File: src/rtl/seg7_scan_mux_pkg.sv
// seg7_pkg: shared types, segment constants and BCD decode for the
// seg7_scan_mux display slice.
//   seg7_t       7-bit segment vector {a,b,c,d,e,f,g}, active-high
//   SEG_BLANK    all segments off
//   SEG_DASH     centre bar only (shown for non-BCD codes 10..15)
//   bcd_to_seg7  BCD digit -> segment pattern
package seg7_pkg;

    typedef logic [6:0] seg7_t;

    localparam seg7_t SEG_BLANK = 7'b0000000;
    localparam seg7_t SEG_DASH  = 7'b0000001;

    function automatic seg7_t bcd_to_seg7(input logic [3:0] bcd);
        seg7_t s;
        case (bcd)
            4'd0:    s = 7'b1111110;
            4'd1:    s = 7'b0110000;
            4'd2:    s = 7'b1101101;
            4'd3:    s = 7'b1111001;
            4'd4:    s = 7'b0110011;
            4'd5:    s = 7'b1011011;
            4'd6:    s = 7'b1011111;
            4'd7:    s = 7'b1110000;
            4'd8:    s = 7'b1111111;
            4'd9:    s = 7'b1110011;
            default: s = SEG_DASH;
        endcase
        return s;
    endfunction

endpackage

File: src/rtl/seg7_scan_mux_if.sv
// seg7_scan_mux_if: load/data inputs and multiplexed display outputs of
// seg7_scan_mux.
//   load        1-cycle strobe capturing digits_bcd/dp_in
//   digits_bcd  packed BCD, digit i at [4*i+3:4*i]
//   dp_in       decimal point per digit
//   seg         segment bus of the lit digit
//   dp          decimal point of the lit digit
//   dig_en      one-hot digit enable
//   frame_start 1-cycle pulse at the start of a frame
// Modports: master = producer / display side, slave = seg7_scan_mux.
interface seg7_scan_mux_if #(
    parameter int N_DIG = 2
);
    import seg7_pkg::*;

    logic               load;
    logic [4*N_DIG-1:0] digits_bcd;
    logic [N_DIG-1:0]   dp_in;
    seg7_t              seg;
    logic               dp;
    logic [N_DIG-1:0]   dig_en;
    logic               frame_start;

    modport master (
        output load, digits_bcd, dp_in,
        input  seg, dp, dig_en, frame_start
    );

    modport slave (
        input  load, digits_bcd, dp_in,
        output seg, dp, dig_en, frame_start
    );

endinterface

File: src/rtl/seg7_scan_mux_timer.sv
// seg7_scan_timer: slot prescaler and digit scan index.
//   CLK, RST_N  clock, asynchronous active-low reset
//   slot_dead   current cycle lies in the blanking dead-time of the slot
//   idx         digit currently being scanned (0 = units)
//   frame_end   last cycle of the last digit slot (frame boundary edge next)
module seg7_scan_timer #(
    parameter int REFRESH_DIV = 1000,
    parameter int DEAD_CYC    = 4,
    parameter int N_DIG       = 2,
    parameter int IDX_W       = 1
) (
    input  logic             CLK,
    input  logic             RST_N,
    output logic             slot_dead,
    output logic [IDX_W-1:0] idx,
    output logic             frame_end
);

    localparam int CNT_W = $clog2(REFRESH_DIV);

    logic [CNT_W-1:0] cnt;
    logic             slot_end;
    logic             last_dig;

    assign slot_end  = (cnt == CNT_W'(REFRESH_DIV - 1));
    assign last_dig  = (idx == IDX_W'(N_DIG - 1));
    assign slot_dead = (cnt < CNT_W'(DEAD_CYC));
    assign frame_end = slot_end && last_dig;

    always_ff @(posedge CLK or negedge RST_N) begin
        if (!RST_N) begin
            cnt <= '0;
            idx <= '0;
        end else if (slot_end) begin
            cnt <= '0;
            idx <= last_dig ? '0 : idx + 1'b1;
        end else begin
            cnt <= cnt + 1'b1;
        end
    end

endmodule

File: src/rtl/seg7_scan_mux.sv
// seg7_scan_mux: time-multiplexes N_DIG BCD digits onto one 7-segment bus.
// New values are loaded frame-synchronously so a frame never mixes
// snapshots. Each digit slot opens with DEAD_CYC cycles of blanking.
//   CLK, RST_N  clock, asynchronous active-low reset
//   bus         seg7_scan_mux_if.slave (load/data in, seg/dp/dig_en/frame_start out)
// Optional build macro: LEADING_ZERO_BLANK_EN -- blank leading zero digits
// (digit 0 is always shown; dig_en and dp are unaffected).
module seg7_scan_mux
    import seg7_pkg::*;
#(
    parameter int N_DIG       = 2,
    parameter int REFRESH_DIV = 1000,
    parameter int DEAD_CYC    = 4
) (
    input  logic CLK,
    input  logic RST_N,
    seg7_scan_mux_if.slave bus
);

    localparam int IDX_W = (N_DIG > 1) ? $clog2(N_DIG) : 1;

    logic             slot_dead;
    logic [IDX_W-1:0] idx;
    logic             frame_end;

    seg7_scan_timer #(
        .REFRESH_DIV (REFRESH_DIV),
        .DEAD_CYC    (DEAD_CYC),
        .N_DIG       (N_DIG),
        .IDX_W       (IDX_W)
    ) u_timer (
        .CLK       (CLK),
        .RST_N     (RST_N),
        .slot_dead (slot_dead),
        .idx       (idx),
        .frame_end (frame_end)
    );

    // Snapshot registers: active is what the current frame shows, pending
    // holds the latest mid-frame load until the next boundary.
    logic [4*N_DIG-1:0] active, pending;
    logic [N_DIG-1:0]   active_dp, pending_dp;
    logic               pend;

    always_ff @(posedge CLK or negedge RST_N) begin
        if (!RST_N) begin
            active     <= '0;
            active_dp  <= '0;
            pending    <= '0;
            pending_dp <= '0;
            pend       <= 1'b0;
        end else if (frame_end) begin
            // A load on the boundary edge bypasses pending and takes effect
            // in the frame that starts now; any older pending value is dropped.
            if (bus.load) begin
                active    <= bus.digits_bcd;
                active_dp <= bus.dp_in;
            end else if (pend) begin
                active    <= pending;
                active_dp <= pending_dp;
            end
            pend <= 1'b0;
        end else if (bus.load) begin
            pending    <= bus.digits_bcd;
            pending_dp <= bus.dp_in;
            pend       <= 1'b1;
        end
    end

    logic [3:0] act_dig [N_DIG];
    logic       blank;
    seg7_t      seg_nxt;

    always_comb begin
        for (int unsigned i = 0; i < N_DIG; i++) begin
            act_dig[i] = active[4*i +: 4];
        end
    end

`ifdef LEADING_ZERO_BLANK_EN
    // zero_from[i]: digit i and every more significant digit are zero.
    logic [N_DIG-1:0] zero_from;

    always_comb begin
        zero_from = '1;
        for (int unsigned i = 0; i < N_DIG; i++) begin
            for (int unsigned j = 0; j < N_DIG; j++) begin
                if (j >= i && act_dig[j] != 4'd0) begin
                    zero_from[i] = 1'b0;
                end
            end
        end
    end

    assign blank = (idx != '0) && zero_from[idx];
`else
    assign blank = 1'b0;
`endif

    assign seg_nxt = blank ? SEG_BLANK : bcd_to_seg7(act_dig[idx]);

    always_ff @(posedge CLK or negedge RST_N) begin
        if (!RST_N) begin
            bus.seg         <= SEG_BLANK;
            bus.dp          <= 1'b0;
            bus.dig_en      <= '0;
            bus.frame_start <= 1'b0;
        end else begin
            bus.frame_start <= frame_end;
            if (slot_dead) begin
                bus.seg    <= SEG_BLANK;
                bus.dp     <= 1'b0;
                bus.dig_en <= '0;
            end else begin
                bus.seg    <= seg_nxt;
                bus.dp     <= active_dp[idx];
                bus.dig_en <= N_DIG'(1) << idx;
            end
        end
    end

endmodule

File: src/flat_wrapper.sv
// flat-port wrapper written by rule: the top's interface ports become plain ports
module seg7_scan_mux_flat import seg7_pkg::*;
#(
    parameter int N_DIG       = 2,
    parameter int REFRESH_DIV = 1000,
    parameter int DEAD_CYC    = 4
)
  (CLK, RST_N, bus_load, bus_digits_bcd, bus_dp_in, bus_seg, bus_dp, bus_dig_en, bus_frame_start);
  seg7_scan_mux_if #(.N_DIG(N_DIG)) bus_i ();
  input  logic CLK;
  input  logic RST_N;
  input wire logic [$bits(bus_i.load)-1:0] bus_load;
  input wire logic [$bits(bus_i.digits_bcd)-1:0] bus_digits_bcd;
  input wire logic [$bits(bus_i.dp_in)-1:0] bus_dp_in;
  output wire logic [$bits(bus_i.seg)-1:0] bus_seg;
  output wire logic [$bits(bus_i.dp)-1:0] bus_dp;
  output wire logic [$bits(bus_i.dig_en)-1:0] bus_dig_en;
  output wire logic [$bits(bus_i.frame_start)-1:0] bus_frame_start;
  assign bus_i.load = bus_load;
  assign bus_i.digits_bcd = bus_digits_bcd;
  assign bus_i.dp_in = bus_dp_in;
  assign bus_seg = bus_i.seg;
  assign bus_dp = bus_i.dp;
  assign bus_dig_en = bus_i.dig_en;
  assign bus_frame_start = bus_i.frame_start;
  seg7_scan_mux #(.N_DIG(N_DIG), .REFRESH_DIV(REFRESH_DIV), .DEAD_CYC(DEAD_CYC)) u_core (.CLK(CLK), .RST_N(RST_N), .bus(bus_i));
endmodule
File: config.mk
export PLATFORM = ihp-sg13g2
export DESIGN_NAME = seg7_scan_mux_flat
export DESIGN_NICKNAME = d
export VERILOG_FILES = /design/src/rtl/seg7_scan_mux_pkg.sv /design/src/rtl/seg7_scan_mux_if.sv /design/src/rtl/seg7_scan_mux_timer.sv /design/src/rtl/seg7_scan_mux.sv /design/src/flat_wrapper.sv
export SDC_FILE = /design/constraint.sdc
export NUM_CORES = 1
export LEC_CHECK = 0
export BUFFER_PORTS_ARGS = -buffer_cell sg13g2_buf_1
export CORE_MARGIN = 20
export CORE_UTILIZATION = 62
export DETAILED_ROUTE_END_ITERATION = 6
export PLACE_DENSITY = 0.92
export SLEW_MARGIN = 20
export SYNTH_ARGS = -nofsm -noshare
export SYNTH_HDL_FRONTEND = slang
export SYNTH_SLANG_ARGS = --single-unit
File: constraint.sdc
create_clock -name CLK -period 2.6 [get_ports CLK]
set_input_delay 0.26 -clock CLK [delete_from_list [all_inputs] [get_ports CLK]]
set_output_delay 0.26 -clock CLK [all_outputs]
set_load 0.05 [all_outputs]
==> results.json, run 1 <==
{
  "clk_pin_slew_ns": 0.04,
  "area_delta_synth_final_pct": 8.36,
  "layout.nets": 262,
  "ant_nets": 0,
  "fin_crit_ns": 1.55,
  "worstPathRequired_ns": 2.71,
  "ir_worst_vdd_mv": 2.03,
  "finalInstanceArea_mm2": 0.00421,
  "synth_top_area_share_pct": 54.3,
  "initial_utilization_pct": 65.2,
  "ys_types": 28,
  "cts_setup_buffers": 0,
  "wl_metal3_mm": 2.47,
  "worst_ep_arrival_time_ns": 1.66,
  "yosysWarnings": 1,
  "cts_resized": 0,
  "wl_metal4_um": 232,
  "drtIter0Drc": 85,
  "p_int_mw": 1.02,
  "n_antenna_cell": 0,
  "cts-root-buf": "buf_4",
  "io_buffers": 23,
  "leakage_nw": 131,
  "syn-mean-instance-area_um2": 18.5,
  "fmax_ghz": 0.645,
  "grt_overflow": 0,
  "yosysMostFrequentCell": "dfrbpq_1",
  "clk_latency_ns": 0.23,
  "n_tap_cell": 0,
  "combinationalPowerShare_pct": 2.8,
  "max_slew_margin_pct": 86.2,
  "dieArea_mm2": 0.0142,
  "track_usage_pct": 6.09,
  "hpwl_mm": 4.38,
  "rr_worst_depth": 5,
  "yosysSeqAreaShare_pct": 54.3,
  "clockPowerShare_pct": 23.1,
  "holdBufCountCts": 0,
  "syn-num-nets": 223,
  "status": "complete, no violations",
  "finalPower_mw": 1.18,
  "syn_area_mm2": 0.00388,
  "post_drt_via_cell_ratio": 6.30,
  "numCtsBuffers": 9,
  "drv_fanout": 0,
  "grt_pass1_wl_mm": 9.52,
  "min_period_over_period_pct": 59.6,
  "worstReg2RegEnd": "u_core.pending[2]",
  "rows": 20,
  "startpoint_type": "flop",
  "tightest_slew_ns": 0.347,
  "die_w_um": 119,
  "hold_start": "bus_digits_bcd[4]",
  "first_global_vias": 1543,
  "cp-end-kind": "flop",
  "hold_path_class": "input pin to flop",
  "rsz0062_at_grt": "no",
  "ys_seq_elements": 43,
  "criticalPathCategory": "flop to flop",
  "top_level_ports": 24,
  "critical_path.slowest_cell": "nor4_2",
  "finalMaxSlewViolations": 0,
  "synthCells": 210,
  "clockBufferDepth": 2,
  "share_seq_of_total_power_pct": 74.1,
  "htreeDepth": 3,
  "crit_path_max_fanout": 7,
  "setup_tns_ns": 0,
  "antenna_found_initial": 0,
  "gp_congestion": 0.487,
  "min_to": "u_core.active[4]",
  "dieHeight_um": 119,
  "r2r-start": "u_core.u_timer.cnt[6]",
  "synth_common_cells": "43 x dfrbpq_1, 28 x nor2_1, 18 x inv_1",
  "vias": 1587,
  "powerDensity_mw_per_mm2": 280,
  "routedLengthmetal2_mm": 3.00,
  "cap_viol_max_count": 0,
  "placed_cell_area_mm2": 0.00405,
  "whs_path_depth": 3,
  "synth_area_leaders": "dfrbpq_1 54%, mux2_1 7.5%, nor2_1 5.2%, a221oi_1 3.7%, a21o_1 2.9%",
  "p_sw_uw": 163,
  "coreArea_mm2": 0.00595,
  "hold_viol_final": 0,
  "cts_tree": "done",
  "setup_viol": 0,
  "synth-main-ff-cell": "dfrbpq_1",
  "drtPass1Iterations": 4,
  "cpPeakStageDelay_ns": 0.33,
  "highest_layer": "Metal4",
  "drive_gt1_share_pct": 5.16,
  "rrSetupSlack_ns": 1.05,
  "fin_worst_skew_ns": 0.00483,
  "p_sw_share_pct": 13.8,
  "crit_chain": "nand3_1 > nor4_2 > nand2b_1 > buf_1 > mux2_1",
  "grt_max_degree": 9,
  "drt_drc_violations_left": 0,
  "wire_per_inst_um": 22.6,
  "yosysTopAreaCell": "dfrbpq_1",
  "cts.sinks": 43,
  "hold_ws_ns": 0.213,
  "wl_mm": 5.70
}
[metrics by stage]
stage               std cells  util [%]  worst slack (ns)
finish                    252      70.7              1.05
CTS                       252      70.7              1.07
global placement          238      68.0              1.14
floorplan                 210         -              1.47
global route              252      70.7             0.920
detailed placement        238      68.0              1.08
[registers in the layout, summed over array words and instances (netlist names)]
name / count
u_core.active: 8
u_core.active_dp: 2
u_core.bus.dig_en: 2
u_core.bus.dp: 1
u_core.bus.frame_start: 1
u_core.bus.seg: 7
u_core.pend: 1
u_core.pending: 8
u_core.pending_dp: 2
u_core.u_timer.cnt: 10
u_core.u_timer.idx: 1
[power groups by stage]
stage	logic (mW)	clock network [mW]	registers [mW]
after CTS	0.0337	0.281	0.873
after detailed placement	0.0336	0	0.883
after floorplan	0.0170	0	0.882
after global placement	0.0328	0	0.883
after global routing	0.0370	0.300	0.873
final	0.0333	0.272	0.873
[layout by cell type (no fill, tap or decap), drive strengths merged, types with 3 or more instances in the layout]
cell type,synthesis,routed
nor2b,3,3
nand3,4,4
o21ai,6,6
a21o,9,9
nand2,4,4
a221oi,10,10
nor2,28,28
nand4,7,7
mux2,16,16
dfrbpq,43,43
nand2b,4,4
a21oi,11,11
buf,12,49
inv,18,23
xor2,7,7
nor4,3,3
nor3,8,8
or2,7,7
[layer usage]
metal   up-vias  global-route usage (%)
Metal4        0                       0
Metal3       42                    8.59
Metal1      840                       -
Metal2      705                    16.9
Metal5        -                       0
[critical path: cells and delay by family, from the launching register on]
family	cells	cell delay [ns]
simple gates	3	0.82
buf+inv	1	0.20
flops	1	0.23
mux	1	0.19
[area by class of cell]
| type | count | area (um2) |
|---|---|---|
| Fill cell | 275 | 1740 |
| Sequential cell | 43 | 2110 |
| Clock buffer | 9 | 131 |
| Multi-Input combinational cell | 137 | 1550 |
| Timing Repair Buffer | 40 | 290 |
| Inverter | 18 | 98.0 |
| Clock inverter | 5 | 27.2 |
[how the worst max path moves through the flow]
stage                               start              endpoint  slack [ns]  depth (start not counted)
CTS                 u_core.u_timer.cnt[6]     u_core.pending[2]        1.07                          5
global route        u_core.u_timer.cnt[6]     u_core.pending[4]        0.92                          5
floorplan           u_core.u_timer.cnt[6]      u_core.active[1]        1.47                          5
detailed placement  u_core.u_timer.cnt[6]     u_core.pending[2]        1.08                          5
global placement    u_core.u_timer.cnt[6]  u_core.pending_dp[0]        1.14                          5
finish              u_core.u_timer.cnt[6]     u_core.pending[2]        1.05                          5
[kinds of logic after synthesis]
family | count (synthesis) | share of synthesized area, %
AO/OA/AOI/OAI | 36 | 10.7
XOR/XNOR | 9 | 3.36
buffers and inverters | 30 | 5.70
flip-flops | 43 | 54.3
multiplexers | 16 | 7.48
AND/OR/NAND/NOR | 76 | 18.6
No activity file was read; power rests on OpenSTA's default activity.
==> run 2, diff against run 1 <==
--- a/config.mk
+++ b/config.mk
@@ -7,9 +7,9 @@
 export LEC_CHECK = 0
 export BUFFER_PORTS_ARGS = -buffer_cell sg13g2_buf_1
 export CORE_MARGIN = 20
-export CORE_UTILIZATION = 62
+export CORE_UTILIZATION = 52
 export DETAILED_ROUTE_END_ITERATION = 6
-export PLACE_DENSITY = 0.92
+export PLACE_DENSITY = 0.83
 export SLEW_MARGIN = 20
 export SYNTH_ARGS = -nofsm -noshare
 export SYNTH_HDL_FRONTEND = slang
==> constraint.sdc (replaced) <==
create_clock -name CLK -period 1.4 [get_ports CLK]
set_input_delay 0.14 -clock CLK [delete_from_list [all_inputs] [get_ports CLK]]
set_output_delay 0.14 -clock CLK [all_outputs]
set_load 0.05 [all_outputs]
==> results.json, run 2 (synthesis results as in run 1) <==
{
  "status": "complete, no violations",
  "gp_congestion": 0.474,
  "powerDensity_mw_per_mm2": 515,
  "n_antenna_cell": 0,
  "setup_viol": 0,
  "cpPeakStageDelay_ns": 0.23,
  "cts_setup_buffers": 0,
  "vias": 1609,
  "drtPass1Iterations": 4,
  "p_int_mw": 1.89,
  "area_delta_synth_final_pct": 10.4,
  "fmax_ghz": 0.775,
  "track_usage_pct": 5.74,
  "metal2_usage_pct": 15.6,
  "cts.sinks": 43,
  "finalMaxSlewViolations": 0,
  "combinationalPowerShare_pct": 3.1,
  "die_w_um": 126,
  "hold_viol_final": 0,
  "dieHeight_um": 126,
  "io_buffers": 23,
  "largestRegisters": "u_core.u_timer.cnt: 10 flops, u_core.active: 8 flops, u_core.pending: 8 flops",
  "top_level_ports": 24,
  "grt_pass1_wl_mm": 9.91,
  "fin_crit_ns": 1.29,
  "cap_viol_max_count": 0,
  "tightest_slew_ns": 0.342,
  "ir_worst_vdd_mv": 3.97,
  "finalPower_mw": 2.21,
  "largest_reg_flops": 10,
  "hpwl_mm": 4.82,
  "grt_use_metal3_pct": 8.26,
  "p_sw_uw": 317,
  "cts-root-buf": "buf_4",
  "grt_overflow": 0,
  "rsz0062_at_grt": "no",
  "cts_resized": 0,
  "regMostFlops": "u_core.u_timer.cnt",
  "wire_per_inst_um": 24.4,
  "fillers": 378,
  "post_drt_via_cell_ratio": 6.24,
  "path_common_cell": "buf_1",
  "use_metal4_pct": 0,
  "leakage_nw": 198,
  "clockBufferDepth": 2,
  "drive_gt1_share_pct": 6.20,
  "worstPathRequired_ns": 1.48,
  "drtIter0Drc": 72,
  "first_global_vias": 1586,
  "clockPowerShare_pct": 23.5,
  "cts_tree": "done",
  "initial_utilization_pct": 54.3,
  "critical_path.slowest_cell": "dfrbpq_1",
  "ant_nets": 0,
  "n_tap_cell": 0,
  "final_cell_mix": "43 x buf_1, 43 x dfrbpq_1, 28 x nor2_1",
  "numCtsBuffers": 9,
  "min_period_over_period_pct": 92.1,
  "holdBufCountCts": 0,
  "setup_tns_ns": 0,
  "cp-end-kind": "flop",
  "worst_ep_arrival_time_ns": 1.37,
  "share_seq_of_total_power_pct": 73.4,
  "drv_fanout": 0,
  "wl_mm": 6.28,
  "hold_path_class": "input pin to flop",
  "clk_latency_ns": 0.23,
  "max_slew_margin_pct": 86.3,
  "crit_chain": "or2_1 > nor4_2 > buf_1 > buf_1 > nor2_1 > a221oi_1",
  "p_sw_share_pct": 14.4,
  "drt_drc_violations_left": 0,
  "crit_path_max_fanout": 7,
  "antenna_found_initial": 0,
  "coreArea_mm2": 0.00715,
  "grt_max_degree": 9,
  "busiest_layer": "Metal2",
  "dieArea_mm2": 0.0160,
  "layout.nets": 268,
  "rows": 22,
  "htreeDepth": 3,
  "startpoint_type": "flop",
  "clk_pin_slew_ns": 0.04,
  "fin_worst_skew_ns": 0.00596,
  "criticalPathCategory": "flop to flop"
}
run 2: worst max-delay path: cells and delay by family, from the launching register on:
family                 cells  cell delay [ns]
AO/OA/AOI/OAI              1             0.11
buffers and inverters      2             0.34
AND/OR/NAND/NOR            3             0.46
flip-flops                 1             0.23
run 2: area by class of cell:
class / count / area [um2] / area share (%)
sequential: 43 / 2110 / 49.2
inverter: 18 / 98.0 / 2.29
multi-input combinational: 137 / 1550 / 36.3
clock inverter: 5 / 27.2 / 0.635
clock buffer: 9 / 131 / 3.05
timing repair buffer: 46 / 368 / 8.59
run 2: path summary, 6_finish.rpt:
check | startpoint | end | slack, ns | cells after the start
setup / recovery | u_core.u_timer.cnt[4] | u_core.active[3] | 0.11 | 6
hold / removal | bus_digits_bcd[4] | u_core.active[4] | 0.09 | 3
setup reg to reg | u_core.u_timer.cnt[4] | u_core.active[3] | 0.11 | 6
hold reg to reg | u_core.pending_dp[1] | u_core.pending_dp[1] | 0.32 | 1
max in group asynchronous | RST_N | u_core.active[3] | 0.79 | 3
min in group asynchronous | RST_N | u_core.pending[2] | 0.21 | 1
run 2: power groups by stage:
| stage | Combinational [mW] | Clock, mW | Sequential [mW] |
|---|---|---|---|
| 2_1_floorplan | 0.0315 | 0 | 1.64 |
| 3_3_place_gp | 0.0664 | 0 | 1.64 |
| 3_5_place_dp | 0.0687 | 0 | 1.64 |
| 4_1_cts | 0.0688 | 0.530 | 1.62 |
| 5_1_grt | 0.0743 | 0.570 | 1.62 |
| 6_report | 0.0675 | 0.520 | 1.62 |
run 2: routing by layer:
| layer | part of all wire (%) | wire, um |
|---|---|---|
| Metal5 | 0 | 0 |
| Metal4 | 3.0 | 186 |
| Metal3 | 42 | 2630 |
| Metal2 | 55 | 3470 |
run 2: metrics by stage:
step | setup slack, ns | std cells | util, % | cell area (um2) | hold slack, ns
2_1_floorplan | 0.275 | 210 | - | 3880 | 0.237
3_3_place_gp | 0.189 | 244 | 57.8 | 4130 | 0.309
3_5_place_dp | 0.105 | 244 | 57.8 | 4130 | 0.311
4_1_cts | 0.104 | 258 | 60.0 | 4290 | 0.0816
5_1_grt | 0.00935 | 258 | 60.0 | 4290 | 0.0736
6_report | 0.110 | 258 | 60.0 | 4290 | 0.0898
==> run 3, diff against run 2 <==
--- a/config.mk
+++ b/config.mk
@@ -5,10 +5,10 @@
 export SDC_FILE = /design/constraint.sdc
 export NUM_CORES = 1
 export LEC_CHECK = 0
-export BUFFER_PORTS_ARGS = -buffer_cell sg13g2_buf_1
 export CORE_MARGIN = 20
-export CORE_UTILIZATION = 52
+export CORE_UTILIZATION = 55
 export DETAILED_ROUTE_END_ITERATION = 6
+export DONT_BUFFER_PORTS = 1
 export PLACE_DENSITY = 0.83
 export SLEW_MARGIN = 20
 export SYNTH_ARGS = -nofsm -noshare
==> results.json, run 3 (synthesis results as in run 1) <==
{
  "cp-end-kind": "flop",
  "wire_per_inst_um": 25.3,
  "ant_nets": 0,
  "finalMaxSlewViolations": 0,
  "startpoint_type": "flop",
  "htreeDepth": 3,
  "n_antenna_cell": 0,
  "gp_congestion": 0.478,
  "path_buf_inv": 2,
  "cts_resized": 0,
  "area_delta_synth_final_pct": 4.35,
  "highest_layer": "Metal4",
  "grt_pass1_wl_mm": 9.20,
  "ir_worst_vdd_mv": 3.04,
  "hpwl_mm": 4.08,
  "cts_tree": "done",
  "grt_overflow": 0,
  "drv_fanout": 0,
  "setup_tns_ns": 0,
  "io_buffers": 0,
  "leakage_nw": 185,
  "coreArea_mm2": 0.00663,
  "clockBufferDepth": 2,
  "powerDensity_mw_per_mm2": 536,
  "fin_ws_ns": 0.112,
  "crit_chain": "nand3_1 > buf_1 > nor3_2 > and4_1 > buf_2 > a221oi_1",
  "clockPowerShare_pct": 23.6,
  "dp.cells": 214,
  "n_tap_cell": 0,
  "routedLengthmetal2_mm": 3.09,
  "fin_cells": 228,
  "wl_metal4_um": 128,
  "die_w_um": 124,
  "fmax_ghz": 0.777,
  "fillers": 318,
  "dieArea_mm2": 0.0154,
  "final_core_util_pct": 61.1,
  "critical_path.slowest_cell": "and4_1",
  "cap_viol_max_count": 0,
  "top_level_ports": 24,
  "setup_viol": 0,
  "cpPeakStageDelay_ns": 0.27,
  "final_common_cell": "dfrbpq_1",
  "cts_setup_buffers": 0,
  "path_delay_family": "simple AND/OR/NAND/NOR gates",
  "vias": 1541,
  "share_seq_of_total_power_pct": 74.7,
  "final_cell_mix": "43 x dfrbpq_1, 28 x nor2_1, 23 x inv_1",
  "regArea_mm2": 0.00211,
  "hold_path_class": "input pin to asynchronous set/reset pin",
  "p_sw_share_pct": 13.3,
  "antenna_found_initial": 0,
  "post_drt_via_cell_ratio": 6.76,
  "rsz0062_at_grt": "no",
  "cts-root-buf": "buf_4",
  "grt_max_degree": 44,
  "criticalPathCategory": "flop to flop",
  "initial_utilization_pct": 58.6,
  "worst_ep_arrival_time_ns": 1.38,
  "rows": 21,
  "drtPass1Iterations": 4,
  "wl_metal3_mm": 2.55,
  "regMostFlops": "u_core.u_timer.cnt",
  "max_slew_margin_pct": 86.3,
  "p_int_mw": 1.88,
  "dieHeight_um": 124,
  "largest_reg_flops": 10,
  "holdBufCountCts": 0,
  "fin_crit_ns": 1.29,
  "clk_pin_slew_ns": 0.04,
  "fin_worst_skew_ns": 0.00614,
  "placed_cell_area_mm2": 0.00389,
  "finalInstanceArea_mm2": 0.00405,
  "clk_latency_ns": 0.23,
  "wl_mm": 5.76,
  "p_sw_uw": 289,
  "hold_viol_final": 0,
  "track_usage_pct": 5.28,
  "first_global_vias": 1500,
  "combinationalPowerShare_pct": 1.7,
  "cts.sinks": 43,
  "status": "complete, no violations",
  "dpl_worst_slack_ns": 0.133,
  "tightest_slew_ns": 0.344,
  "largestRegisters": "u_core.u_timer.cnt: 10 flops, u_core.active: 8 flops, u_core.pending: 8 flops",
  "crit_path_max_fanout": 6,
  "layout.nets": 238,
  "drtIter0Drc": 86,
  "multi_input_area_mm2": 0.00155,
  "drt_drc_violations_left": 0,
  "drive_gt1_share_pct": 6.58,
  "worstPathRequired_ns": 1.50,
  "min_period_over_period_pct": 92.0,
  "numCtsBuffers": 9,
  "rrSetupSlack_ns": 0.11
}
run 3: cell count changes in the layout (fill, tap and decap cells not counted), sizes merged:
cell  delta
buf     -30
run 3: through the flow:
stage	total power [mW]	hold WS, ns
2_1_floorplan	1.67	0.237
6_report	2.17	0.0114
5_1_grt	2.22	0.000807
3_5_place_dp	1.68	0.258
4_1_cts	2.18	0.0143
3_3_place_gp	1.68	0.257
run 3: final cells by class:
class	instances	area share (%)
multi-input combinational	137	38.4
sequential	43	52.0
clock inverter	5	0.672
clock buffer	9	3.22
inverter	18	2.42
timing repair buffer	16	3.31
run 3: power groups by stage:
stage | Sequential [mW] | Combinational, mW | Clock [mW]
2_1_floorplan | 1.64 | 0.0315 | 0
3_3_place_gp | 1.64 | 0.0365 | 0
3_5_place_dp | 1.64 | 0.0365 | 0
4_1_cts | 1.62 | 0.0368 | 0.523
5_1_grt | 1.62 | 0.0405 | 0.560
6_report | 1.62 | 0.0367 | 0.512
run 3: worst paths after layout:
path                       cells past startpoint              endpoint                   from
setup / recovery                               6   u_core.active_dp[1]  u_core.u_timer.cnt[6]
setup reg to reg                               6   u_core.active_dp[1]  u_core.u_timer.cnt[6]
hold / removal                                 0  u_core.pending_dp[0]                  RST_N
min in group CLK                               2      u_core.active[1]      bus_digits_bcd[1]
hold reg to reg                                1  u_core.pending_dp[1]   u_core.pending_dp[1]
max in group asynchronous                      0     u_core.bus.seg[5]                  RST_N
run 3: routing by layer:
layer	global-route usage (%)	up-vias
Metal5	0	-
Metal4	0	0
Metal3	8.11	42
Metal2	13.7	701
Metal1	-	798
